==> src/rtl/bitty_ctrl.sv <==
// bitty_ctrl: multi-cycle control unit for the bitty 16-bit datapath; legal instructions retire 5 cycles after run.
// Define BITTY_CTRL_IMM_EN to decode format 01 as Rx <- Rx op imm8; otherwise format 01 is illegal.
module bitty_ctrl (
  input  logic        clk_i,
  input  logic        reset_i,
  input  logic        run_i,
  input  logic [15:0] instruction_i,
  output logic [15:0] alu_a_o,
  output logic [15:0] alu_b_o,
  output logic [2:0]  alu_sel_o,
  input  logic [15:0] alu_out_i,
  output logic        busy_o,
  output logic        done_o,
  output logic        err_o,
  input  logic        dbg_we_i,
  input  logic [2:0]  dbg_addr_i,
  input  logic [15:0] dbg_wdata_i,
  output logic [15:0] dbg_rdata_o
);

  typedef enum logic [2:0] {
    S_IDLE,
    S_FETCH_A,
    S_FETCH_B,
    S_EXEC,
    S_WB
  } state_t;

  state_t      state_q;
  logic [15:0] rf_q [8];
  logic [2:0]  rx_q;
  logic [2:0]  ry_q;
  logic [2:0]  sel_q;
  logic [15:0] alu_a_q;
  logic [15:0] alu_b_q;
  logic [2:0]  alu_sel_q;
  logic [15:0] res_q;
  logic        busy_q;
  logic        done_q;
  logic        err_q;
  logic        legal_d;

`ifdef BITTY_CTRL_IMM_EN
  logic        imm_fmt_q;
  logic [7:0]  imm_q;
`else
  logic        unused_imm_bits;
  assign unused_imm_bits = ^instruction_i[9:5];
`endif

  always_comb begin
    legal_d = 1'b0;
    case (instruction_i[1:0])
      2'b00:   legal_d = 1'b1;
`ifdef BITTY_CTRL_IMM_EN
      2'b01:   legal_d = 1'b1;
`endif
      default: legal_d = 1'b0;
    endcase
  end

  always_ff @(posedge clk_i) begin
    if (reset_i) begin
      state_q   <= S_IDLE;
      rx_q      <= '0;
      ry_q      <= '0;
      sel_q     <= '0;
      alu_a_q   <= '0;
      alu_b_q   <= '0;
      alu_sel_q <= '0;
      res_q     <= '0;
      busy_q    <= 1'b0;
      done_q    <= 1'b0;
      err_q     <= 1'b0;
`ifdef BITTY_CTRL_IMM_EN
      imm_fmt_q <= 1'b0;
      imm_q     <= '0;
`endif
      for (int i = 0; i < 8; i++) rf_q[i] <= '0;
    end else begin
      done_q <= 1'b0;
      err_q  <= 1'b0;
      case (state_q)
        S_IDLE: begin
          // Debug write and instruction latch may share this edge; operands are read later.
          if (dbg_we_i) rf_q[dbg_addr_i] <= dbg_wdata_i;
          if (run_i) begin
            rx_q  <= instruction_i[15:13];
            ry_q  <= instruction_i[12:10];
            sel_q <= instruction_i[4:2];
`ifdef BITTY_CTRL_IMM_EN
            imm_fmt_q <= instruction_i[0];
            imm_q     <= instruction_i[12:5];
`endif
            if (legal_d) begin
              state_q <= S_FETCH_A;
              busy_q  <= 1'b1;
            end else begin
              done_q <= 1'b1;
              err_q  <= 1'b1;
            end
          end
        end
        S_FETCH_A: begin
          alu_a_q   <= rf_q[rx_q];
          alu_sel_q <= sel_q;
          state_q   <= S_FETCH_B;
        end
        S_FETCH_B: begin
`ifdef BITTY_CTRL_IMM_EN
          alu_b_q <= imm_fmt_q ? {8'h00, imm_q} : rf_q[ry_q];
`else
          alu_b_q <= rf_q[ry_q];
`endif
          state_q <= S_EXEC;
        end
        S_EXEC: begin
          res_q   <= alu_out_i;
          state_q <= S_WB;
        end
        S_WB: begin
          rf_q[rx_q] <= res_q;
          done_q     <= 1'b1;
          busy_q     <= 1'b0;
          state_q    <= S_IDLE;
        end
        default: begin
          busy_q  <= 1'b0;
          state_q <= S_IDLE;
        end
      endcase
    end
  end

  assign alu_a_o     = alu_a_q;
  assign alu_b_o     = alu_b_q;
  assign alu_sel_o   = alu_sel_q;
  assign busy_o      = busy_q;
  assign done_o      = done_q;
  assign err_o       = err_q;
  assign dbg_rdata_o = rf_q[dbg_addr_i];

endmodule

==> config.mk <==
export PLATFORM = ihp-sg13g2
export DESIGN_NAME = bitty_ctrl
export DESIGN_NICKNAME = d
export VERILOG_FILES = /design/src/rtl/bitty_ctrl.sv
export SDC_FILE = /design/constraint.sdc
export NUM_CORES = 1
export LEC_CHECK = 0
export BUFFER_PORTS_ARGS = -buffer_cell sg13g2_buf_2
export CAP_MARGIN = 20
export CORE_MARGIN = 24
export CORE_UTILIZATION = 30
export CTS_BUF_LIST = sg13g2_buf_16
export CTS_CLUSTER_DIAMETER = 120
export DETAILED_ROUTE_END_ITERATION = 12
export HOLD_SLACK_MARGIN = 0.05
export PLACE_DENSITY = 0.51
export SETUP_SLACK_MARGIN = 0.15
export SYNTH_ARGS = -nofsm -noshare
export SYNTH_HDL_FRONTEND = slang
export SYNTH_SLANG_ARGS = --single-unit
==> constraint.sdc <==
create_clock -name clk_i -period 1.3 [get_ports clk_i]
set_input_delay 0.065 -clock clk_i [delete_from_list [all_inputs] [get_ports clk_i]]
set_output_delay 0.065 -clock clk_i [all_outputs]
set_load 0.1 [all_outputs]
==> flow_summary.ini, run 1 <==
[outcome]
outcome = finished with violations
violations = fanout limit

[grt]
grt_pass1_wl_um = 73400
grt_max_degree = 17
grt_use_total_pct = 6.666
overflow = 0
antenna_found_initial = 0
grt_pass1_vias = 9458

[critical_path]
startpoint = state_q[1]$_SDFFE_PP0P_
path_delay_family = buffers and inverters
end_kind = flip-flop
path_common_cell = buf_8
startpoint_type = flip-flop
path_buf_inv = 3
worstPathCellList = buf_8, nor2b_2, nand3_1, a22oi_1, buf_8, buf_16, mux2_1
r2r_start = state_q[1]$_SDFFE_PP0P_
critPathMaxFanout = 8
reg2reg_slack_ns = 0.04
crit_slowest_cell = dfrbpq_2
max_stage_delay_ns = 0.20
critical_path_class = flip-flop to flip-flop
cp.arrival_ns = 1.43
critical_path_required_ns = 1.47

[drt]
drtIter0Drc = 282
first_pass_iters = 7
metal4_length_um = 557
vias = 8567
dr_wl_metal3_um = 24620
drc_errors = 0
ant_nets = 0
dr.max_layer_used = Metal5
wl_um = 49780
wl_per_cell_um = 34.22
wl_metal2_um = 24560
via_per_inst = 5.888

[min_path]
worstHoldPathType = primary input to flip-flop
hold_start = reset_i

[power_and_ir_drop]
sw_frac_of_total_pct = 17.37
pwr-share-comb_pct = 9.3
p_per_area_mw_per_mm2 = 615.8
p_switching_uw = 3074
p_clk_share_pct = 43.7
vdd_ir_drop_max_mv = 8.807
p_int_uw = 14610
totalPowerFinal_uw = 17690
p_leak_uw = 2.761
p_seq_share_pct = 47.0

[job]
max-cap-violations = 0

[yosys]
synth_comb_area_leader = multiplexers
synth_cells = 979
synth-seq-cells = 194
syn_area_per_cell_sq_um = 21.52
netlist_area_sq_mm = 0.02107
synth-compound-area-share_pct = 3.459
yosysTopAreaCellShare_pct = 45.12
yosysSeqAreaShare_pct = 45.12
synth.distinct_cells = 30
synthTopCellsByArea = dfrbpq_1 45%, mux2_1 17%, mux4_1 14%
yosys.area_share.simple_pct = 13.76
synthXorXnorAreaFrac_pct = 0.06891
yosysWarnings = 1
yosysTopAreaCell = dfrbpq_1
muxShareOfSynthArea_pct = 31.01

[floorplanning]
rows = 69
core_area_sq_mm = 0.06911
die_w_um = 313.0
die_height_um = 313.0
pin_count = 109
initial_core_util_pct = 30.48
die-area_sq_mm = 0.09796
nWellTaps = 0

[clocking]
cts_max_level = 5
clk_pin_slew_ns = 0.02
cts_made_buffers = 49
cts_root_buf = buf_16
clockBufferDepth = 3
insertion_delay_ns = 0.29
cts_num_sinks = 194
tritoncts = built

[layout]
fin_cells = 1455
antenna_cells = 0
post-route-cell-area_sq_mm = 0.02873
area_growth_pct = 36.38
nets = 1510
drive_gt1_share_pct = 23.30

[timing]
setup_violations = 0
worst_pin_slew_ns = 0.3604
worst_slack_ns = 0.04428
skew_ns = 0.006885
hold_viol_final = 0
maxSlewViolCount = 0
drv_fanout = 1
final.period_utilization_pct = 96.59
rsz0062_at_grt = true
slew_headroom_pct = 85.62
fmax_mhz = 796.4
period_minus_slack_ns = 1.256

[place]
dp_slack_ns = -0.1510
hpwl_um = 36990
place.gp.congestion = 0.4988
postPlaceCellArea_sq_mm = 0.02474
dp.cells = 1329
port_buffers = 103
==> power groups by stage <==
stage | Clock, uW | Combinational, uW | Sequential (uW)
5_1_grt | 8040 | 1760 | 8320
3_3_place_gp | 0 | 1490 | 8370
6_report | 7730 | 1650 | 8310
2_1_floorplan | 0 | 991 | 8410
4_1_cts | 7800 | 1610 | 8310
3_5_place_dp | 0 | 1490 | 8370
==> worst min-delay path: stages <==
cell	delay, ns
buf_2	0.07
buf_8	0.08
buf_1	0.11
a21oi_1	0.05
==> registers in the layout (all words and copies together) (netlist names) <==
register,count
err_o,1
busy_o,1
alu_b_o,16
sel_q,3
alu_sel_o,3
ry_q,3
rx_q,3
res_q,16
state_q,3
done_o,1
alu_a_o,16
rf_q,128
==> kinds of logic (layout without fill, tap and decap cells) <==
logic type      Yosys count  after routing
simple gates            333            333
compound gates           69             69
buf+inv                 109            392
xor+xnor                  1              1
flops                   194            194
other cells               1            194
mux                     272            272
==> path summary, 6_finish.rpt <==
path / cells after the start / end
worst max-delay path: 7 / rf_q[7][10]$_SDFFCE_PN0P_
worst max register to register: 7 / rf_q[7][10]$_SDFFCE_PN0P_
worst min-delay path: 4 / rx_q[2]$_SDFFE_PP0P_
worst min register to register: 2 / alu_b_o[0]$_SDFFE_PP0P_
==> final cells by class <==
type	instances	area, sq um
fill	4099	40380
multi-input combinational	675	10410
sequential	194	9518
timing repair buffer	337	5135
clock buffer	49	2223
tie	194	1408
inverter	4	25.40
clock inverter	2	10.89
==> synthesized netlist by cell type <==
library cell  number
a22oi_1           22
a21oi_2            1
nand4_1            8
a21o_1            16
nand2b_1           5
mux2_1           192
nor4_1            18
nor2b_1          148
buf_4             22
nor2_2             4
dfrbpq_1         194
inv_1              4
nor3_2             1
nor3_1             5
and2_1             7
and4_1             1
tiehi              1
a21oi_1           30
buf_1             35
nor2_1            34
nor2b_2            2
nor4_2             2
or2_1              3
nand3_1            7
nand2_1           88
mux4_1            80
buf_2             30
buf_16             4
xnor2_1            1
buf_8             14
==> per-layer routing <==
layer | vias up | track usage [%]
Metal2 | 3972 | 14.72
Metal1 | 4497 | -
Metal5 | - | 0
Metal3 | 94 | 12.14
Metal4 | 4 | 0
==> what timing repair did <==
item	4_1_cts	5_1_grt
pin swaps	22	46
endpoints found under the setup margin	173	173
hold buffers	30	0
hold endpoints to repair	27	0
setup buffers	18	27
resized for setup	66	58
==> cell usage in the layout, fill, tap and decap left out, types with 2 or more instances in the layout <==
cell and count:
a21oi_1 30, a22oi_1 22, and2_2 2, dlygate4sd3_1 30, tiehi 194, mux2_1 175
nand2_1 87, inv_2 2, nand2b_1 4, buf_1 77, buf_8 51, inv_1 4
nand3_1 7, buf_2 129, nor3_1 5, or2_1 3, nor4_2 19, a21o_1 16
dfrbpq_2 8, nor2b_1 147, dfrbpq_1 186, mux4_1 80, nand4_1 8, nor2b_2 3
buf_16 81, and2_1 5, mux2_2 17, nor2_2 4, nor2_1 34, buf_4 18
==> through the flow <==
| step | utilization (%) | hold WS (ns) | setup TNS, ns |
|---|---|---|---|
| after CTS | 40.75 | 0.08761 | 0 |
| after floorplan | - | 0.1708 | 0 |
| final | 41.57 | 0.1148 | 0 |
| after detailed placement | 35.79 | 0.2408 | -0.6312 |
| after global placement | 35.79 | 0.2384 | -0.5711 |
| after global routing | 41.57 | 0.1051 | -0.1308 |
No activity file was read; power rests on OpenSTA's default activity.
==> run 2: changes to the inputs <==
--- a/config.mk
+++ b/config.mk
@@ -9,7 +9,7 @@
 export CAP_MARGIN = 20
 export CORE_MARGIN = 24
 export CORE_UTILIZATION = 30
-export CTS_BUF_LIST = sg13g2_buf_16
+export CTS_BUF_LIST = sg13g2_buf_8
 export CTS_CLUSTER_DIAMETER = 120
 export DETAILED_ROUTE_END_ITERATION = 12
 export HOLD_SLACK_MARGIN = 0.05
==> flow_summary.ini, run 2 (synthesized netlist as in run 1, its figures left out) <==
[power_and_ir_drop]
p_clk_share_pct = 31.5
p_per_area_mw_per_mm2 = 523.2
p_leak_uw = 2.790
vdd_ir_drop_max_mv = 10.07
p_int_uw = 11920
sw_frac_of_total_pct = 18.05
totalPowerFinal_uw = 14550
p_seq_share_pct = 57.1
pwr-share-comb_pct = 11.4
p_switching_uw = 2626

[min_path]
hold_start = reset_i
worstHoldPathType = primary input to flip-flop

[place]
dp.cells = 1329
place.gp.congestion = 0.4988
hpwl_um = 36990
port_buffers = 103

[layout]
area_growth_pct = 32.01
fin_cells = 1464
antenna_cells = 0
n_fill_cell = 4178
top_register = rf_q
most-common-layout-cells = 194 x tiehi, 169 x mux2_1, 152 x dfrbpq_1
nets = 1519
drive_gt1_share_pct = 25.82
largest_reg_flops = 128
final_common_cell = tiehi
finish.utilization_pct = 40.24

[clocking]
cts_made_buffers = 49
clockBufferDepth = 3
clk_pin_slew_ns = 0.03
insertion_delay_ns = 0.32
cts_max_level = 5
cts_num_sinks = 194
cts_root_buf = buf_8
tritoncts = built

[timing]
skew_ns = 0.007310
drv_fanout = 1
period_minus_slack_ns = 1.241
worst_pin_slew_ns = 0.3716
hold_slack_ns = 0.09611
final.period_utilization_pct = 95.45
setup_violations = 0
fmax_mhz = 805.9
maxSlewViolCount = 0
slew_headroom_pct = 85.18
hold_viol_final = 0
rsz0062_at_grt = true

[critical_path]
r2r_start = state_q[0]$_SDFFE_PP0P_
critical_path_required_ns = 1.49
startpoint = state_q[0]$_SDFFE_PP0P_
cp.arrival_ns = 1.43
critPathMaxFanout = 8
end_kind = flip-flop
critical_path_class = flip-flop to flip-flop
startpoint_type = flip-flop

[drt]
via_per_inst = 5.861
drc_errors = 0
vias = 8580
wl_um = 49870
first_pass_iters = 4
ant_nets = 0
wl_per_cell_um = 34.06
drtIter0Drc = 319

[grt]
grt_max_degree = 17
grt_pass1_wl_um = 73090
grt_use_total_pct = 6.647
overflow = 0
antenna_found_initial = 0
grt_pass1_vias = 9478

[floorplanning]
core_area_sq_mm = 0.06911
initial_core_util_pct = 30.48
nWellTaps = 0
pin_count = 109
rows = 69
die_height_um = 313.0
die_w_um = 313.0
die-area_sq_mm = 0.09796

[job]
max-cap-violations = 0

[outcome]
outcome = finished with violations
violations = fanout limit
## run 2: changes by cell type in the layout (fill, tap and decap cells not counted), moves of 2 or more
cell / delta
buf_8: +50
buf_16: -49
dfrbpq_1: -34
dfrbpq_2: +34
buf_1: +16
mux2_1: -6
mux2_2: +6
buf_2: -5
nand2_1: -4
nand2_2: +4
buf_4: -3
a21oi_1: -2
a21oi_2: +2
## run 2: stage by stage
| step | TNS, ns | setup slack, ns | instance area, sq um |
|---|---|---|---|
| detailed placement | -0.6312 | -0.1510 | 24740 |
| CTS | 0 | 0.07321 | 27170 |
| finish | 0 | 0.05911 | 27810 |
| global route | -0.3850 | -0.04208 | 27810 |
| global placement | -0.5711 | -0.1108 | 24740 |
| floorplan | 0 | 0.1745 | 22470 |
## run 2: worst paths after layout
path | depth (start not counted) | endpoint | slack (ns)
setup / recovery | 7 | rf_q[6][13]$_SDFFCE_PN0P_ | 0.06
hold / removal | 4 | rx_q[2]$_SDFFE_PP0P_ | 0.1
setup reg to reg | 7 | rf_q[6][13]$_SDFFCE_PN0P_ | 0.06
hold reg to reg | 2 | alu_b_o[15]$_SDFFE_PP0P_ | 0.28
## run 2: layout make-up
| cell class | instances | area, sq um | share of cell area, % |
|---|---|---|---|
| inverter | 4 | 25.40 | 0.09135 |
| clock buffer | 49 | 1156 | 4.156 |
| sequential | 194 | 9580 | 34.45 |
| clock inverter | 2 | 10.89 | 0.03915 |
| timing repair buffer | 346 | 5186 | 18.65 |
| multi-input combinational | 675 | 10440 | 37.55 |
| tie | 194 | 1408 | 5.063 |
## run 2: per-layer routing
layer	vias up	wire length, um	global-route usage, %	part of all wire [%]
Metal2	3971	24330	14.58	49
Metal5	-	11	0	0.022
Metal3	94	24780	12.19	50
Metal4	4	755	0	1.5
Metal1	4511	-	-	-
## run 2: timing repair
action,4_1_cts,5_1_grt
setup endpoints to repair,176,187
resized for setup,75,85
pin swaps,26,45
hold buffers,30,0
endpoints found under the hold margin,28,0
setup buffers,24,30
## run 2: worst max-delay path: stages, from the launching register on
cell,delay [ns]
dfrbpq_2,0.21
nor2_2,0.11
buf_8,0.11
nand4_1,0.15
a22oi_1,0.16
buf_8,0.13
buf_16,0.09
mux2_1,0.15
## run 2: power groups by stage
| stage | logic (uW) | clock network [uW] | registers, uW |
|---|---|---|---|
| 2_1_floorplan | 991 | 0 | 8410 |
| 3_3_place_gp | 1490 | 0 | 8370 |
| 3_5_place_dp | 1490 | 0 | 8370 |
| 4_1_cts | 1610 | 4630 | 8290 |
| 5_1_grt | 1780 | 4890 | 8310 |
| 6_report | 1670 | 4580 | 8310 |
==> run 3: changes to the inputs <==
--- a/config.mk
+++ b/config.mk
@@ -9,11 +9,10 @@
 export CAP_MARGIN = 20
 export CORE_MARGIN = 24
 export CORE_UTILIZATION = 30
-export CTS_BUF_LIST = sg13g2_buf_8
 export CTS_CLUSTER_DIAMETER = 120
 export DETAILED_ROUTE_END_ITERATION = 12
 export HOLD_SLACK_MARGIN = 0.05
-export PLACE_DENSITY = 0.51
+export PLACE_DENSITY_LB_ADDON = 0.25
 export SETUP_SLACK_MARGIN = 0.15
 export SYNTH_ARGS = -nofsm -noshare
 export SYNTH_HDL_FRONTEND = slang
==> flow_summary.ini, run 3 (synthesized netlist as in run 1, its figures left out) <==
[min_path]
whs_path_depth = 3
min_to = rf_q[4][2]$_SDFFCE_PN0P_
hold_start = dbg_wdata_i[2]
worstHoldPathType = primary input to flip-flop

[clocking]
cts_root_buf = buf_8
tritoncts = built
cts_max_level = 5
cts_made_buffers = 49
clk_pin_slew_ns = 0.03
clockBufferDepth = 3
cts_num_sinks = 194
insertion_delay_ns = 0.38

[floorplanning]
rows = 69
nWellTaps = 0
initial_core_util_pct = 30.48
die_w_um = 313.0
core_area_sq_mm = 0.06911
die-area_sq_mm = 0.09796
pin_count = 109
die_height_um = 313.0

[critical_path]
worstPathCellList = nor3_2, buf_1, buf_2, nand3_1, a22oi_1, buf_8, buf_16, mux2_1
max_stage_delay_ns = 0.22
critPathMaxFanout = 8
worstRegToRegCells = 8
end_kind = flip-flop
critical_path_required_ns = 1.56
crit_slowest_cell = dfrbpq_2
r2r_end = rf_q[3][4]$_SDFFCE_PN0P_
critical_path_class = flip-flop to flip-flop
cp.arrival_ns = 1.50
startpoint = state_q[0]$_SDFFE_PP0P_
r2r_start = state_q[0]$_SDFFE_PP0P_
reg2reg_slack_ns = 0.05
startpoint_type = flip-flop

[power_and_ir_drop]
p_leak_uw = 2.726
p_int_uw = 12880
sw_frac_of_total_pct = 17.55
totalPowerFinal_uw = 15620
p_seq_share_pct = 53.2
p_clk_share_pct = 35.7
p_switching_uw = 2742
pwr-share-comb_pct = 11.0
p_per_area_mw_per_mm2 = 530.9
vdd_ir_drop_max_mv = 7.782

[place]
port_buffers = 103
hpwl_um = 36670
place.gp.congestion = 0.4926

[timing]
setup_violations = 0
period_minus_slack_ns = 1.247
worst_pin_slew_ns = 0.3887
maxSlewViolCount = 0
fmax_mhz = 802.1
hold_viol_final = 0
fin_tns_setup_ns = 0
rsz0062_at_grt = true
drv_fanout = 1
final.period_utilization_pct = 95.90
slew_headroom_pct = 84.50
skew_ns = 0.006657

[layout]
top_register = rf_q
drive_gt1_share_pct = 29.73
area_growth_pct = 39.68
antenna_cells = 0
most-common-layout-cells = 194 x tiehi, 169 x mux2_1, 168 x buf_1
final_common_cell = tiehi
largest_reg_flops = 128
nets = 1609
n_fill_cell = 4058

[drt]
via_per_inst = 5.716
ant_nets = 0
drc_errors = 0
vias = 8882
wl_per_cell_um = 32.74
wl_um = 50870
first_pass_iters = 4
drtIter0Drc = 334

[grt]
grt_pass1_wl_um = 74220
use_metal3_pct = 11.67
overflow = 0
grt_max_degree = 17
grtUsagemetal2_pct = 15.60
grt_pass1_vias = 9515
antenna_found_initial = 0
grt.metal4_usage_pct = 0.06075
grt-busiest-layer = Metal2
grt_use_total_pct = 6.742

[outcome]
violations = fanout limit
outcome = finished with violations

[job]
max-cap-violations = 0
## run 3: power by group through the flow
stage,clock network [uW],registers [uW],logic [uW]
floorplan,0,8410,991
CTS,5670,8310,1650
global placement,0,8370,1480
global route,5920,8320,1840
detailed placement,0,8370,1490
finish,5580,8320,1720
## run 3: how the worst max path moves through the flow
stage	end	slack (ns)	cells after the start
global placement	rf_q[4][9]$_SDFFCE_PN0P_	-0.01	5
floorplan	rf_q[3][10]$_SDFFCE_PN0P_	0.17	8
global route	rf_q[5][12]$_SDFFCE_PN0P_	-0.009	7
finish	rf_q[3][4]$_SDFFCE_PN0P_	0.05	8
CTS	rf_q[7][14]$_SDFFCE_PN0P_	0.09	6
detailed placement	rf_q[4][10]$_SDFFCE_PN0P_	-0.03	5
## run 3: metal layers
layer / vias up / routed length (um)
Metal1: 4697 / -
Metal2: 4029 / 25800
Metal3: 154 / 23850
Metal4: 2 / 1218
Metal5: - / 1
## run 3: area by class of cell
class	instances	area, sq um	share of cell area [%]
timing repair buffer	436	6341	21.55
multi-input combinational	675	10410	35.38
clock inverter	2	10.89	0.03700
tie	194	1408	4.785
sequential	194	9727	33.06
clock buffer	49	1504	5.112
inverter	4	23.59	0.08016
## run 3: critical path: cells and delay by family, from the launching register on
family,cells,cell delay [ns]
compound gates,1,0.13
buf+inv,4,0.40
flops,1,0.22
mux,1,0.15
simple gates,2,0.21
## run 3: per-stage QoR
| step | hold slack [ns] | std cells | util, % | cell area (sq um) | setup slack [ns] |
|---|---|---|---|---|---|
| floorplan | 0.1708 | 1172 | - | 22470 | 0.1745 |
| global placement | 0.2376 | 1337 | 35.99 | 24870 | -0.01173 |
| detailed placement | 0.2394 | 1337 | 35.99 | 24870 | -0.03092 |
| CTS | 0.05991 | 1499 | 41.09 | 28400 | 0.08926 |
| global route | 0.06991 | 1554 | 42.58 | 29420 | -0.008570 |
| finish | 0.07774 | 1554 | 42.58 | 29420 | 0.05333 |
## run 3: what timing repair did
| item | CTS | global route |
|---|---|---|
| setup buffers | 74 | 55 |
| gates resized for setup | 185 | 82 |
| endpoints found under the hold margin | 57 | 0 |
| hold buffers | 37 | 0 |
| endpoints found under the setup margin | 174 | 193 |
| pin swaps | 30 | 49 |
